**src/rtl/stream_mmu_pkg.sv**
```systemverilog
// Shared types and constants for the stream MMU: FSM states, LFSR constants
// and the one-hot helper used to drive the channel LEDs.
package stream_mmu_pkg;

  typedef enum logic [1:0] {
    S_OFF,
    S_SHOW,
    S_DWELL
  } mmu_state_t;

  localparam logic [15:0] LFSR_TAPS         = 16'hB400;
  localparam logic [15:0] LFSR_DEFAULT_SEED = 16'hACE1;

  // Valid for channel counts up to 32; out-of-range indices give all zeros.
  function automatic logic [31:0] onehot(input int idx, input int n);
    logic [31:0] v;
    v = '0;
    if (idx >= 0 && idx < n && idx < 32) v = 32'd1 << idx;
    return v;
  endfunction

endpackage

```
**src/rtl/stream_mmu_lfsr16.sv**
```systemverilog
// 16-bit right-shifting Galois LFSR with enable; a zero seed is swapped for
// the default so the register can never lock up at zero.
module lfsr16
  import stream_mmu_pkg::*;
(
  input  logic        clk_i,
  input  logic        rst_n_i,
  input  logic        en_i,
  input  logic [15:0] seed_i,
  output logic [15:0] q_o
);

  logic [15:0] q_q, q_d;

  always_comb begin
    q_d = q_q;
    if (en_i) q_d = q_q[0] ? ((q_q >> 1) ^ LFSR_TAPS) : (q_q >> 1);
  end

  always_ff @(posedge clk_i) begin
    if (!rst_n_i) q_q <= (seed_i == 16'h0000) ? LFSR_DEFAULT_SEED : seed_i;
    else          q_q <= q_d;
  end

  assign q_o = q_q;

endmodule

```
**src/rtl/stream_mmu.sv**
```systemverilog
// Stream MMU: offers one of N aggregator words at a time over valid/ready,
// picking channels round-robin or pseudo-randomly with a programmable dwell.
module stream_mmu
  import stream_mmu_pkg::*;
#(
  parameter int          W     = 64,
  parameter int          N     = 4,
  parameter int          IDX_W = $clog2(N),
  parameter int          DWELL = 2,
  parameter logic [15:0] SEED  = LFSR_DEFAULT_SEED
) (
  input  logic                  d_clk_i,
  input  logic                  d_rst_n_i,
  input  logic                  d_off_i,
  input  logic                  mode_i,
  input  logic [N-1:0][W-1:0]   in_i,
  input  logic                  out_ready_i,
  output logic [W-1:0]          out_o,
  output logic                  out_valid_o,
  output logic [IDX_W-1:0]      cur_idx_o,
  output logic [N-1:0]          led_o
);

  localparam int CNT_W = (DWELL > 0) ? $clog2(DWELL + 1) : 1;
  localparam logic [CNT_W-1:0] DWELL_LOAD = CNT_W'(DWELL);
  localparam logic [IDX_W:0]   N_EXT      = (IDX_W + 1)'(N);
  localparam logic [IDX_W:0]   ONE_EXT    = (IDX_W + 1)'(1);

  mmu_state_t       state_q, state_d;
  logic [W-1:0]     out_q, out_d;
  logic [IDX_W-1:0] idx_q, idx_d;
  logic [CNT_W-1:0] cnt_q, cnt_d;
  logic [15:0]      lfsr_q;

  logic [IDX_W:0]   incExt, rawExt, rndExt;
  logic [IDX_W-1:0] selIdx;

  lfsr16 u_lfsr (
    .clk_i   (d_clk_i),
    .rst_n_i (d_rst_n_i),
    .en_i    (state_q != S_OFF),
    .seed_i  (SEED),
    .q_o     (lfsr_q)
  );

  // Index arithmetic is carried one bit wider than CUR_IDX so the +1 wrap is exact.
  assign incExt = ({1'b0, idx_q} + ONE_EXT) % N_EXT;
  assign rawExt = (IDX_W + 1)'(lfsr_q % 16'(N));
  assign rndExt = (rawExt == {1'b0, idx_q}) ? (rawExt + ONE_EXT) % N_EXT : rawExt;
  assign selIdx = mode_i ? IDX_W'(rndExt) : IDX_W'(incExt);

  always_comb begin
    state_d = state_q;
    out_d   = out_q;
    idx_d   = idx_q;
    cnt_d   = cnt_q;
    case (state_q)
      S_OFF: begin
        if (!d_off_i) begin
          out_d   = in_i[idx_q];
          state_d = S_SHOW;
        end
      end
      S_SHOW: begin
        if (d_off_i) begin
          state_d = S_OFF;
          cnt_d   = '0;
        end else if (out_ready_i) begin
          if (DWELL > 0) begin
            state_d = S_DWELL;
            cnt_d   = DWELL_LOAD;
          end else begin
            idx_d = selIdx;
            out_d = in_i[selIdx];
          end
        end
      end
      S_DWELL: begin
        if (d_off_i) begin
          state_d = S_OFF;
          cnt_d   = '0;
        end else if (cnt_q == CNT_W'(1)) begin
          idx_d   = selIdx;
          out_d   = in_i[selIdx];
          cnt_d   = '0;
          state_d = S_SHOW;
        end else begin
          cnt_d = cnt_q - CNT_W'(1);
        end
      end
      default: state_d = S_OFF;
    endcase
  end

  always_ff @(posedge d_clk_i) begin
    if (!d_rst_n_i) begin
      state_q <= S_OFF;
      out_q   <= '0;
      idx_q   <= '0;
      cnt_q   <= '0;
    end else begin
      state_q <= state_d;
      out_q   <= out_d;
      idx_q   <= idx_d;
      cnt_q   <= cnt_d;
    end
  end

  assign out_o       = out_q;
  assign out_valid_o = (state_q == S_SHOW);
  assign cur_idx_o   = idx_q;
  assign led_o       = (state_q == S_OFF) ? '0 : N'(onehot(int'(idx_q), N));

endmodule

```
**config.mk**
```make
export PLATFORM = ihp-sg13g2
export DESIGN_NAME = stream_mmu
export DESIGN_NICKNAME = d
export VERILOG_FILES = /design/src/rtl/stream_mmu_pkg.sv /design/src/rtl/stream_mmu_lfsr16.sv /design/src/rtl/stream_mmu.sv
export SDC_FILE = /design/constraint.sdc
export NUM_CORES = 1
export LEC_CHECK = 0
export BUFFER_PORTS_ARGS = -buffer_cell sg13g2_buf_2
export CAP_MARGIN = 20
export CORE_MARGIN = 22
export CORE_UTILIZATION = 58
export CTS_BUF_LIST = sg13g2_buf_16
export DETAILED_ROUTE_END_ITERATION = 8
export PLACE_DENSITY = 0.92
export SLEW_MARGIN = 20
export SYNTH_ARGS = -nofsm -noshare
export SYNTH_HDL_FRONTEND = slang
export SYNTH_SLANG_ARGS = --single-unit
```
**constraint.sdc**
```tcl
create_clock -name d_clk_i -period 2.1 [get_ports d_clk_i]
set_input_delay 0.315 -clock d_clk_i [delete_from_list [all_inputs] [get_ports d_clk_i]]
set_output_delay 0.315 -clock d_clk_i [all_outputs]
set_load 0.005 [all_outputs]
```
After elaboration in Yosys (flattened, before gate mapping)
Index checks and enable logic that the tools add are counted.
{ "word_totals": {"in_bits": 261, "regBits": 86, "out_inout_bits": 71, "word_cells": 51} }
{ "op_classes": {"addsub": 3, "reduce_logical": 8, "magnitude_cmp": 2, "n_shift": 1, "eq_ne": 9, "bitwise": 2, "mux": 21} }
{ "ops": {"columns": ["operator", "n"], "rows": [
  ["64-bit two-way mux", 5],
  ["64-bit binary-select mux with 2-bit select", 2],
  ["64-bit one-hot mux with 2 select lines", 1],
  ["2-bit two-way mux", 9],
  ["16-bit two-way mux", 1],
  ["2-bit by 3-bit < comparator with 1-bit output (second input constant)", 2],
  ["2-bit != test (second input constant)", 3],
  ["3-bit != test (second input constant)", 2],
  ["2-bit one-hot mux with 3 select lines", 1],
  ["3-bit AND reduction", 2],
  ["2-bit nonzero test", 3],
  ["2-bit by 1-bit adder with 2-bit output (second input constant)", 2],
  ["2-bit by 1-bit equality test with 1-bit output (second input constant)", 2],
  ["4-bit two-way mux", 1],
  ["3-bit NOT with 4-bit output", 1],
  ["2-bit one-hot mux with 2 select lines", 1],
  ["4-bit AND reduction", 1],
  ["1-bit by 2-bit << shifter with 4-bit output (first input constant)", 1],
  ["2-bit equality test", 1],
  ["2-bit equality test (second input constant)", 1],
  ["2-bit zero test", 1],
  ["2-bit AND reduction", 1],
  ["2-bit by 1-bit subtractor with 2-bit output (second input constant)", 1],
  ["1-bit NOT", 1]
]} }

Longest topological paths before layout
Gate-level depths: netlist of the first run.
{ "logic_depth": {"word_depth": 8, "depth_mapped": 9, "depth_no_buf": 5} }

Hierarchy
From an unflattened synthesis of the first run, not the netlist that was laid out.
{ "hier_totals": {"hier_cells": 926, "hier_area_um2": 15038.0} }
{ "by_module_without_submodules": {"columns": ["mod", "instances", "seq_area_each_um2", "area_each_um2", "cells_per_inst"], "rows": [
  ["stream_mmu", 1, 3429.2, 13467.0, 830],
  ["lfsr16", 1, 783.8, 1571.0, 96]
]} }

Least setup slack after synthesis of the first run
OpenSTA, ideal clock, no wires.
{ "synth_timing": {"path_kind": "input to register", "from": "input mode_i", "to": "register out_q[14], in the netlist out_o[14]", "n_path_buf": 3, "setup_slack_ns": 0.877, "stages": 8, "required_ns": 1.983, "t_arrival_ns": 1.106, "setup_ns": 0.117, "cell_sequence": "buf_8 -> mux2_1 -> buf_8 -> buf_16 -> nand3b_1 -> nand3_1 -> a221oi_1 -> a21o_1"} }
{ "synth_via": {"elab_chain_cells": 6} }
{ "synth_lines": {"columns": ["element", "line_no", "rtl"], "rows": [
  ["from (decl)", "stream_mmu.sv:15", "input logic mode_i,"],
  ["2-bit two-way mux", "stream_mmu.sv:50", "assign selIdx = mode_i ? IDX_W'(rndExt) : IDX_W'(incExt);"],
  ["64-bit binary-select mux with 2-bit select", "stream_mmu.sv:84", "out_d = in_i[selIdx];"],
  ["64-bit two-way mux (not written as such)", "stream_mmu.sv:84", null],
  ["64-bit two-way mux", "stream_mmu.sv:82", "end else if (cnt_q == CNT_W'(1)) begin"],
  ["64-bit two-way mux", "stream_mmu.sv:79", "if (d_off_i) begin"],
  ["64-bit one-hot mux with 2 select lines", "stream_mmu.sv:57", "case (state_q)"],
  ["to (signal assigned)", "stream_mmu.sv:103", "out_q <= out_d;"],
  ["to (decl)", "stream_mmu.sv:30", "logic [W-1:0] out_q, out_d;"]
]} }
No other way between the ends. The select of a mux whose other input is x is not followed.
A chain may end at the register's enable or synchronous reset.

Worst setup path after layout of the first run
{ "layout_timing": {"from": "register idx_q[1], in the netlist cur_idx_o[1]", "to": "register out_q[48], in the netlist out_o[48]"} }
{ "layout_via": {"elab_chain_cells": 8, "elab_cells_between_ends": 12, "classes_between": "1 x add/sub; 1 x eq/ne; 10 x mux"} }
{ "layout_lines": {"columns": ["element", "line_no", "rtl"], "rows": [
  ["from (decl)", "stream_mmu.sv:31", "logic [IDX_W-1:0] idx_q, idx_d;"],
  ["from (signal assigned)", "stream_mmu.sv:104", "idx_q <= idx_d;"],
  ["2-bit equality test", "stream_mmu.sv:49", "assign rndExt = (rawExt == {1'b0, idx_q}) ? (rawExt + ONE_EXT) % N_EXT : rawExt;"],
  ["2-bit two-way mux", "stream_mmu.sv:49", null],
  ["2-bit two-way mux", "stream_mmu.sv:50", null],
  ["64-bit binary-select mux with 2-bit select", "stream_mmu.sv:84", null],
  ["64-bit two-way mux (not written as such)", "stream_mmu.sv:84", null],
  ["64-bit two-way mux", "stream_mmu.sv:82", null],
  ["64-bit two-way mux", "stream_mmu.sv:79", null],
  ["64-bit one-hot mux with 2 select lines (*)", "stream_mmu.sv:57", null]
]} }
Every way passes the cells marked *; elsewhere a longest branch is shown, timed or not. The select of a mux whose other input is x is not followed.

==> out/qor.txt, run 1 <==
==================================================================================
Status                                                                finished, violations left
Violated checks                                                       fanout limit
DIE AREA                                                                 42380 um2
Setup repair after global routing missed its margin                          false
Metal3 Routed Length                                                      20.79 mm
Post-Layout Cell Count                                                        1421
Main synth FF type                                                        dfrbpq_1
Number of fillers in the final layout                                         1145
Gates resized, CTS repair                                                        0
Die Span Y                                                                205.9 um
Maximum frequency from static timing analysis                            573.4 MHz
Flip-flop and latch count after synthesis                                       86
Antenna violation net count after detailed routing                               0
Drt drc                                                                          0
CTS Buf Count                                                                   17
Arrival time at the worst endpoint                                         1.82 ns
Wire length of the first global-routing pass                              69.95 mm
Pins over their fanout limit                                                     1
Clock latency at the later pin of the worst-skew pair                      0.22 ns
Vias in the first global route                                                9642
Type of the setup path with the least slack                           flip-flop to flip-flop
Area of combinational cells with multiple inputs                          9057 um2
Shortest clock period the worst path allows after layout                  1.744 ns
Share of final-layout standard cells stronger than drive strength 1         26.11%
Count of input and output buffers                                              331
Worst Setup SP                                                        cur_idx_o[1]$_SDFFE_PN0P_
Final Cell Area                                                          19250 um2
Amount of wire on Metal4 after detailed routing                           3.697 mm
GRT Residual Overflow                                                            0
Final standard cell utilization of the core                                 74.94%
Detailed-router iteration count before antenna repair                            5
Worst reg2reg startpoint                                              cur_idx_o[1]$_SDFFE_PN0P_
Sequential-to-total area share from yosys stat                              27.73%
I/O pin cnt                                                                    332
Period utilisation layout                                                   83.05%
Average footprint of a synthesized cell                                  16.83 um2
Total number of placement rows                                                  42
Worst reg2reg path depth                                                         8
Placed Instances                                                              1394
Area growth from synthesis to layout                                        26.65%
Total via count after detailed routing                                        9718
Maximum clock path buffer count                                                  2
Worst min path class                                                  input pin to flip-flop
Pwr Total                                                                 4.721 mW
Core area                                                                25680 um2
Maximum number of pins on one net before global-route repair                    17
CP Max Fanout                                                                    8
HPWL after DPL                                                            40.00 mm
Hold bufs inserted after CTS                                                     0
Element type at the critical path start                                  flip-flop
Area used by sequential logic in the layout                               4213 um2
H-Tree Depth                                                                     4
Category of the worst setup path capture point                           flip-flop
Per-cell routed wire length                                               33.51 um
Power per cell area                                                   245.3 nW/um2
Least-Margin Pin Slew                                                    0.3676 ns
Final wirelength                                                          47.62 mm
Number of clock sinks seen by CTS                                               86
Final-report max-slew violation count                                            0
Well tap count                                                                   0
Violation count after the first detailed-routing iteration                    1088
Total negative slack for setup checks                                         0 ns
Number of buffers added for setup after CTS                                      0
Yosys cell types                                                                34
Starting density of the core                                                59.17%
Final count of hold timing violations                                            0
Final count of negative-setup-slack endpoints                                    0
Root Driver                                                                 buf_16
Nets                                                                          1674
Min-delay src                                                            d_rst_n_i
Ant. Diodes                                                                      0
Avg Vias per Cell                                                            6.839
IR Drop Worst-Case VDD                                                   0.01582 V
Width of the chip                                                         205.9 um
Clock slew seen by the registers of the worst setup and hold paths         0.03 ns
Leak pwr                                                                  545.0 nW
Gate Count Post-Synth                                                          903
Max-slew headroom                                                           85.34%
Metal2 wire length                                                        23.01 mm
GRT Total Usage                                                             14.48%
Data required time at the worst endpoint                                   2.18 ns
Number of antenna violations at the first check in global routing                0
Routability congestion estimate from global placement                       0.6333
Hold path depth                                                                  3
Number of violations of the max-capacitance limit                                0
Number of warnings printed during yosys synthesis                                1
Final Skew                                                             0.007156 ns
Area of the mapped netlist                                               15200 um2
Cell area reported after detailed placement                              18420 um2
TritonCTS clock tree                                                          done
==================================================================================
-- worst paths after layout --
path                                endpoint  slack (ns)
hold reg to reg   u_lfsr.q_o[8]$_SDFFE_PN0P_        0.30
setup reg to reg      out_o[48]$_SDFFE_PN0P_        0.36
hold / removal         cnt_q[1]$_SDFFE_PN0P_        0.28
setup / recovery      out_o[48]$_SDFFE_PN0P_        0.36
-- power breakdown --
group	switching (mW)	total, mW	internal, mW
combinational	0.277	0.603	0.326
sequential	0.0430	2.37	2.33
clock	0.562	1.74	1.18
-- per-layer routing --
layer   vias up  track usage, %  part of all wire (%)
Metal5        -               0                  0.24
Metal1     4589               -                     -
Metal2     4469           35.84                    48
Metal4       21           1.113                   7.8
Metal3      639           22.56                    44
-- worst max-delay path, stage by stage, from the launching register on --
cell and delay, ns:
dfrbpq_1 0.24, xor2_1 0.19, and3_1 0.27, or2_2 0.23
buf_4 0.15, buf_2 0.10, buf_1 0.18, a22oi_1 0.14
o21ai_1 0.11
-- Yosys cell counts (all sizes together) (2+ instances only) --
library cell | n | area share (%)
o21ai | 136 | 8.1
a22oi | 129 | 9.2
buf | 119 | 12
dfrbpq | 86 | 28
nand3 | 72 | 4.3
a21o | 68 | 5.7
nand3b | 65 | 5.4
or3 | 65 | 5.4
mux4 | 64 | 16
nand2 | 34 | 1.6
nor2 | 13 | 0.64
a21oi | 12 | 0.75
inv | 8 | 0.29
and2 | 6 | 0.36
nor2b | 6 | 0.38
or2 | 4 | 0.25
xor2 | 4 | 0.38
nor3 | 3 | 0.23
and3 | 2 | 0.17
mux2 | 2 | 0.24
nand2b | 2 | 0.16
-- cells by family after synthesis --
group | after synthesis | share of synthesized area, %
and+or+nand+nor | 273 | 19.05
xor gates and xnor gates | 4 | 0.3822
other | 1 | 0.04778
muxes | 66 | 16.29
buffers and inverters | 127 | 12.62
AOI/OAI and AO/OA | 346 | 23.87
DFF | 86 | 27.73
-- registers in the layout, summed over array words and instances (netlist names) --
signal and count:
cur_idx_o 2, u_lfsr.q_o 16, cnt_q 2, out_o 64, state_q 2
-- cells in the final DEF, fill, tap and decap left out, drive strengths merged, types with 64 or more instances in the layout --
master,synthesis,routed
a21o,68,68
a22oi,129,129
buf,119,542
dfrbpq,86,86
mux4,64,64
nand3,72,72
nand3b,65,65
o21ai,136,136
or3,65,65
tiehi,1,86
-- cell type report --
class                   instances  share of cell area, %
clock inverters                10                 0.2828
clock buffers                  17                  4.007
inverters                       8                 0.2263
flip-flops and latches         86                  21.89
tie cells                      86                  3.243
repair buffers                525                  23.29
multi-input cells             689                  47.06
-- stage by stage --
| stage | hold slack (ns) | worst slack [ns] |
|---|---|---|
| 3_5_place_dp | 0.2924 | 0.3824 |
| 4_1_cts | 0.2352 | 0.3675 |
| 2_1_floorplan | 0.2732 | 0.8769 |
| 6_report | 0.2762 | 0.3560 |
| 5_1_grt | 0.2515 | 0.2676 |
| 3_3_place_gp | 0.2820 | 0.4795 |
Power figures use the tool's default switching activity.
==> run 2: changes to the inputs <==
- CORE_UTILIZATION: 58 -> 54
- PLACE_DENSITY: 0.92 -> 0.86
- clock period: 2.1 -> 1.8 ns (I/O delays scaled with it)
==> run 2 against run 1 <==
Against the previous run:
- the run still ends with fanout limit unresolved
- hold slack lost 0.042 ns
- first-iteration DRC count down 20%
- clock skew fell by 0.0028 ns
- combinational power grew 17%
- cell area grew 0.39%
- sequential cell count unchanged
- via count up 0.22%
- die area up 5.8%
- maximum frequency increased by 4.6%
- sequential power increased by 17%
- critical path type unchanged
- largest cell class unchanged
- largest power group unchanged
- highest routed layer unchanged
==> out/qor.txt, run 2 (synthesis gave the netlist of run 1 again) <==
==================================================================================
Hold path depth                                                                  3   unchanged
Wire length of the first global-routing pass                              70.01 mm   about the same
Setup repair after global routing missed its margin                          false
Number of violations of the max-capacitance limit                                0   unchanged
Core area                                                                27860 um2   +8.5%
Root Driver                                                                 buf_16
Period utilisation layout                                                   92.59%   +9.5 points
CP Max Fanout                                                                    8   unchanged
Clock Power Share                                                            36.9%   about the same
IR Drop Worst-Case VDD                                                  0.005861 V   -63%
Final setup slack of the worst path                                      0.1333 ns   -0.2227 ns
Final count of hold timing violations                                            0   unchanged
Worst hold slack                                                         0.2337 ns   -0.04250 ns
Final wirelength                                                          47.21 mm   -0.85%
Vias in the first global route                                                9533   -1.1%
Total number of placement rows                                                  44   +4.8%
Well tap count                                                                   0   unchanged
Share of final-layout standard cells stronger than drive strength 1         26.82%   +0.71 points
Net switching power                                                       1.022 mW   +16%
Area growth from synthesis to layout                                        27.14%
Per-cell routed wire length                                               33.32 um   -0.57%
Maximum number of pins on one net before global-route repair                    17   unchanged
Metal2 wire length                                                        22.34 mm   -2.9%
Element type at the critical path start                                  flip-flop
Maximum clock path buffer count                                                  2   unchanged
Number of antenna violations at the first check in global routing                0   unchanged
Worst reg2reg path depth                                                         9   +1
Final-report max-slew violation count                                            0   unchanged
GRT Total Usage                                                             13.65%   -0.83 points
Most common cell after layout, fill and taps aside                           buf_2
Commonest cells after routing, fill and taps aside                    buf_2 (347), buf_1 (164), o21ai_1 (136), a22oi_1 (129)
Pins over their fanout limit                                                     1   unchanged
Part of the power in combinational logic                                     12.8%   about the same
Avg Vias per Cell                                                            6.873   +0.50%
Data required time at the worst endpoint                                   1.87 ns   -0.31 ns
Count of input and output buffers                                              331   unchanged
Final Skew                                                             0.004394 ns   -0.002762 ns
Clock slew seen by the registers of the worst setup and hold paths         0.03 ns   about the same
Design internal power                                                     4.481 mW   +17%
Violation count after the first detailed-routing iteration                     873   -20%
Number of fillers in the final layout                                         1328   +16%
Category of the worst setup path capture point                           flip-flop
Metal3 Routed Length                                                      21.01 mm   +1.0%
Maximum frequency from static timing analysis                            600.0 MHz   +4.6%
Drt drc                                                                          0   unchanged
Least-Margin Pin Slew                                                    0.3729 ns   +0.005395 ns
Worst min path class                                                  input pin to flip-flop
Max reg flops                                                                   64   unchanged
H-Tree Depth                                                                     4   unchanged
Detailed-router iteration count before antenna repair                            5   unchanged
Number of clock sinks seen by CTS                                               86   unchanged
Leak pwr                                                                  675.7 nW   +24%
HPWL after DPL                                                            39.32 mm   -1.7%
I/O pin cnt                                                                    332   unchanged
Final count of negative-setup-slack endpoints                                    0   unchanged
DIE AREA                                                                 44840 um2   +5.8%
Sequential Power Share                                                       50.3%   about the same
Die Span Y                                                                211.8 um   +2.9%
Area of combinational cells with multiple inputs                          9057 um2   unchanged
Max-slew headroom                                                           85.13%   -0.22 points
Top routing layer used                                                      Metal5
CTS Buf Count                                                                   17   unchanged
Shortest clock period the worst path allows after layout                  1.667 ns   -0.07732 ns
TritonCTS clock tree                                                          done
Antenna violation net count after detailed routing                               0   unchanged
Power per cell area                                                   284.9 nW/um2   +16%
Total via count after detailed routing                                        9739   +0.22%
Routability congestion estimate from global placement                       0.6365   +0.51%
Clock latency at the later pin of the worst-skew pair                      0.22 ns   about the same
Type of the setup path with the least slack                           flip-flop to flip-flop
Width of the chip                                                         211.8 um   +2.9%
Hold bufs inserted after CTS                                                     0   unchanged
Status                                                                finished, violations left
Setup slack at placement                                                 0.1903 ns   -0.1921 ns
Total negative slack for setup checks                                         0 ns   unchanged
Area used by sequential logic in the layout                               4213 um2   unchanged
Amount of wire on Metal4 after detailed routing                           3.779 mm   +2.2%
GRT Residual Overflow                                                            0   unchanged
Arrival time at the worst endpoint                                         1.74 ns   -0.08 ns
Ant. Diodes                                                                      0   unchanged
Switching power share of the total                                          18.57%   -0.11 points
Violated checks                                                       fanout limit
Starting density of the core                                                54.54%   -4.6 points
Nets                                                                          1670   -0.24%
==================================================================================
run 2: changes by cell type in the layout (fill, tap and decap cells not counted), sizes merged:
| cell | previous run | this run |
|---|---|---|
| buf | 542 | 538 |
run 2: layout make-up:
type	count	area share, %
clock buffers	17	3.991
tie cells	86	3.231
inverters	8	0.2254
multi-input cells	689	46.88
flip-flops and latches	86	21.81
repair buffers	521	23.58
clock inverters	10	0.2817
run 2: critical path: stages, from the launching register on:
cell and delay [ns]:
dfrbpq_1 0.24, buf_1 0.18, mux2_1 0.20, buf_8 0.11
buf_1 0.12, buf_1 0.18, or3_1 0.12, nand3_1 0.10
a21o_1 0.15, o21ai_1 0.13
run 2: per-layer routing:
layer   track usage [%]  up-vias
Metal5                0        -
Metal4           0.6875       15
Metal3            21.22      638
Metal2            34.20     4512
Metal1                -     4574
run 2: final timing paths:
path                                    from                    endpoint  slack (ns)
setup / recovery   cur_idx_o[1]$_SDFFE_PN0P_       out_o[3]$_SDFFE_PN0P_        0.13
hold / removal                     d_rst_n_i       cnt_q[1]$_SDFFE_PN0P_        0.23
setup reg to reg   cur_idx_o[1]$_SDFFE_PN0P_       out_o[3]$_SDFFE_PN0P_        0.13
hold reg to reg   u_lfsr.q_o[3]$_SDFFE_PN0P_  u_lfsr.q_o[3]$_SDFFE_PN0P_        0.30
run 2: repair_timing:
action	CTS	global route
gates resized for setup	0	1
setup buffers	0	0
endpoints found under the setup margin	0	1
run 2: through the flow:
stage | total power, mW | instances | utilization (%) | instance area [um2]
detailed placement | 3.477 | 1390 | 66.37 | 18490
finish | 5.503 | 1417 | 69.34 | 19320
CTS | 5.515 | 1417 | 69.33 | 19320
global placement | 3.456 | 1390 | 66.37 | 18490
global route | 5.652 | 1417 | 69.34 | 19320
floorplan | 3.075 | 988 | - | 15810
run 2: power groups by stage:
| stage | Combinational, mW | Clock (mW) | Sequential (mW) |
|---|---|---|---|
| 2_1_floorplan | 0.303 | 0 | 2.77 |
| 3_3_place_gp | 0.673 | 0 | 2.78 |
| 3_5_place_dp | 0.691 | 0 | 2.79 |
| 4_1_cts | 0.694 | 2.06 | 2.77 |
| 5_1_grt | 0.761 | 2.12 | 2.77 |
| 6_report | 0.707 | 2.03 | 2.77 |
==> run 3: changes to the inputs <==
- CORE_MARGIN: 22 -> unset
==> run 3 against run 2 <==
Against the previous run:
- the run still ends with fanout limit unresolved
- power about the same
- clock power about the same
- wire length shrank 4.0%
- worst setup slack better by 0.054 ns
- critical path depth down 3
- hold slack got worse by 0.0049 ns
- maximum frequency increased by 3.4%
- sequential cell count did not move
==> out/qor.txt, run 3 (synthesis gave the netlist of run 1 again) <==
==================================================================================
Category of the worst setup path capture point                           flip-flop
IR Drop Worst-Case VDD                                                  0.003992 V   -32%
H-Tree Depth                                                                     4   unchanged
Area of combinational cells with multiple inputs                          9057 um2   unchanged
Design internal power                                                     4.479 mW   about the same
Core area                                                                27780 um2   -0.29%
Final-report max-slew violation count                                            0   unchanged
Min-delay src                                                            d_rst_n_i
Detailed-router iteration count before antenna repair                            5   unchanged
HPWL after DPL                                                            37.16 mm   -5.5%
Commonest cells after routing, fill and taps aside                    buf_2 (346), buf_1 (167), o21ai_1 (136), a22oi_1 (129)
Avg Vias per Cell                                                            6.742   -1.9%
Status                                                                finished, violations left
Net switching power                                                       1.019 mW   -0.29%
Worst hold slack                                                         0.2288 ns   -0.004863 ns
Final count of hold timing violations                                            0   unchanged
Clock Power Share                                                            36.9%   about the same
Number of clock sinks seen by CTS                                               86   unchanged
Total via count after detailed routing                                        9540   -2.0%
Element type at the critical path start                                  flip-flop
Crit path largest cell delay                                               0.30 ns   +0.06 ns
I/O pin cnt                                                                    332   unchanged
Maximum number of pins on one net before global-route repair                    17   unchanged
Width of the chip                                                         202.8 um   -4.3%
GRT Residual Overflow                                                            0   unchanged
Power per cell area                                                   285.8 nW/um2   +0.35%
CP dominant cell by count                                                    buf_1
Hold bufs inserted after CTS                                                     0   unchanged
Ant. Diodes                                                                      0   unchanged
Worst reg2reg startpoint                                              cur_idx_o[1]$_SDFFE_PN0P_
TritonCTS clock tree                                                          done
Clock latency at the later pin of the worst-skew pair                      0.22 ns   about the same
Maximum frequency from static timing analysis                            620.2 MHz   +3.4%
Well tap count                                                                   0   unchanged
Setup repair after global routing missed its margin                          false
Max reg flops                                                                   64   unchanged
Switching power share of the total                                          18.53%   -0.039 points
Post-Layout Cell Count                                                        1415   -0.14%
Final Cell Area                                                          19240 um2   -0.42%
Number of antenna violations at the first check in global routing                0   unchanged
Root Driver                                                                 buf_16
Cell with the largest stage delay on the worst path                          buf_1
Part of the power in combinational logic                                     12.7%   about the same
Shortest clock period the worst path allows after layout                  1.612 ns   -0.05425 ns
Wire length of the first global-routing pass                              68.27 mm   -2.5%
Gates resized, CTS repair                                                        0   unchanged
Die Span Y                                                                202.8 um   -4.3%
Total negative slack for setup checks                                         0 ns   unchanged
Drt drc                                                                          0   unchanged
Number of fillers in the final layout                                         1346   +1.4%
Pins over their fanout limit                                                     1   unchanged
Maximum clock path buffer count                                                  2   unchanged
Cell area reported after detailed placement                              18410 um2   -0.43%
Number of buffers added for setup after CTS                                      0   unchanged
Nets                                                                          1668   -0.12%
Area growth from synthesis to layout                                        26.60%
CTS Buf Count                                                                   17   unchanged
Total number of placement rows                                                  44   unchanged
Count of input and output buffers                                              331   unchanged
Placed Instances                                                              1388   -0.14%
Max-slew headroom                                                           83.80%   -1.3 points
Area used by sequential logic in the layout                               4213 um2   unchanged
Leak pwr                                                                  668.2 nW   -1.1%
Violation count after the first detailed-routing iteration                     869   -0.46%
CP Max Fanout                                                                    8   unchanged
Clock slew seen by the registers of the worst setup and hold paths         0.02 ns   about the same
Number of violations of the max-capacitance limit                                0   unchanged
Routability congestion estimate from global placement                       0.6136   -3.6%
Final wirelength                                                          45.32 mm   -4.0%
DIE AREA                                                                 41110 um2   -8.3%
Starting density of the core                                                54.70%   +0.16 points
Arrival time at the worst endpoint                                         1.70 ns   -0.04 ns
Least-Margin Pin Slew                                                    0.4062 ns   +0.03328 ns
Violated checks                                                       fanout limit
Most common cell after layout, fill and taps aside                           buf_2
GRT Total Usage                                                             14.30%   +0.65 points
Antenna violation net count after detailed routing                               0   unchanged
Cells traversed along the worst timing path                           buf_1 -> buf_1 -> buf_1 -> mux4_1 -> a22oi_1 -> o21ai_1
Data required time at the worst endpoint                                   1.89 ns   +0.02 ns
Final count of negative-setup-slack endpoints                                    0   unchanged
Worst Setup SP                                                        cur_idx_o[1]$_SDFFE_PN0P_
Vias in the first global route                                                9736   +2.1%
Worst min path class                                                  input pin to flip-flop
Per-cell routed wire length                                               32.03 um   -3.9%
Sequential Power Share                                                       50.4%   about the same
Share of final-layout standard cells stronger than drive strength 1         26.50%   -0.32 points
Final Skew                                                             0.005244 ns   +0.0008502 ns
Period utilisation layout                                                   89.58%   -3.0 points
Type of the setup path with the least slack                           flip-flop to flip-flop
==================================================================================
## run 3: critical path, delay by kind of cell (launching register included)
family	cells	cell delay (ns)
buffers and inverters	3	0.82
multiplexers	1	0.19
flip-flops	1	0.26
AO/OA/AOI/OAI	2	0.20
## run 3: worst paths after layout
path                                     end  slack [ns]  cells after the start
setup / recovery       out_o[1]$_SDFFE_PN0P_        0.19                      6
hold / removal         cnt_q[1]$_SDFFE_PN0P_        0.23                      3
setup reg to reg       out_o[1]$_SDFFE_PN0P_        0.19                      6
hold reg to reg   u_lfsr.q_o[4]$_SDFFE_PN0P_        0.29                      2
## run 3: routing by layer
metal | vias up | global-route usage (%) | wire length, um
Metal1 | 4576 | - | -
Metal3 | 546 | 23.07 | 20770
Metal2 | 4406 | 34.76 | 21280
Metal4 | 12 | 0.6908 | 3217
Metal5 | - | 0 | 59
## run 3: power by group through the flow
stage	clock network (mW)	logic, mW	registers [mW]
after floorplan	0	0.303	2.77
after global placement	0	0.665	2.79
after detailed placement	0	0.683	2.79
after CTS	2.06	0.686	2.77
after global routing	2.13	0.753	2.78
final	2.03	0.699	2.77
## run 3: final cells by class
cell class / count / share of cell area (%)
tie cells: 86 / 3.244
repair buffers: 519 / 23.26
clock inverters: 10 / 0.2829
clock buffers: 17 / 4.008
inverters: 8 / 0.2264
multi-input cells: 689 / 47.08
flip-flops and latches: 86 / 21.90
## run 3: per-stage QoR
step	power [mW]	util (%)	setup WS [ns]
after floorplan	3.075	-	0.6219
after global placement	3.452	66.27	0.2519
after detailed placement	3.471	66.27	0.2186
after CTS	5.510	69.25	0.1932
after global routing	5.656	69.25	0.04672
final	5.499	69.25	0.1876
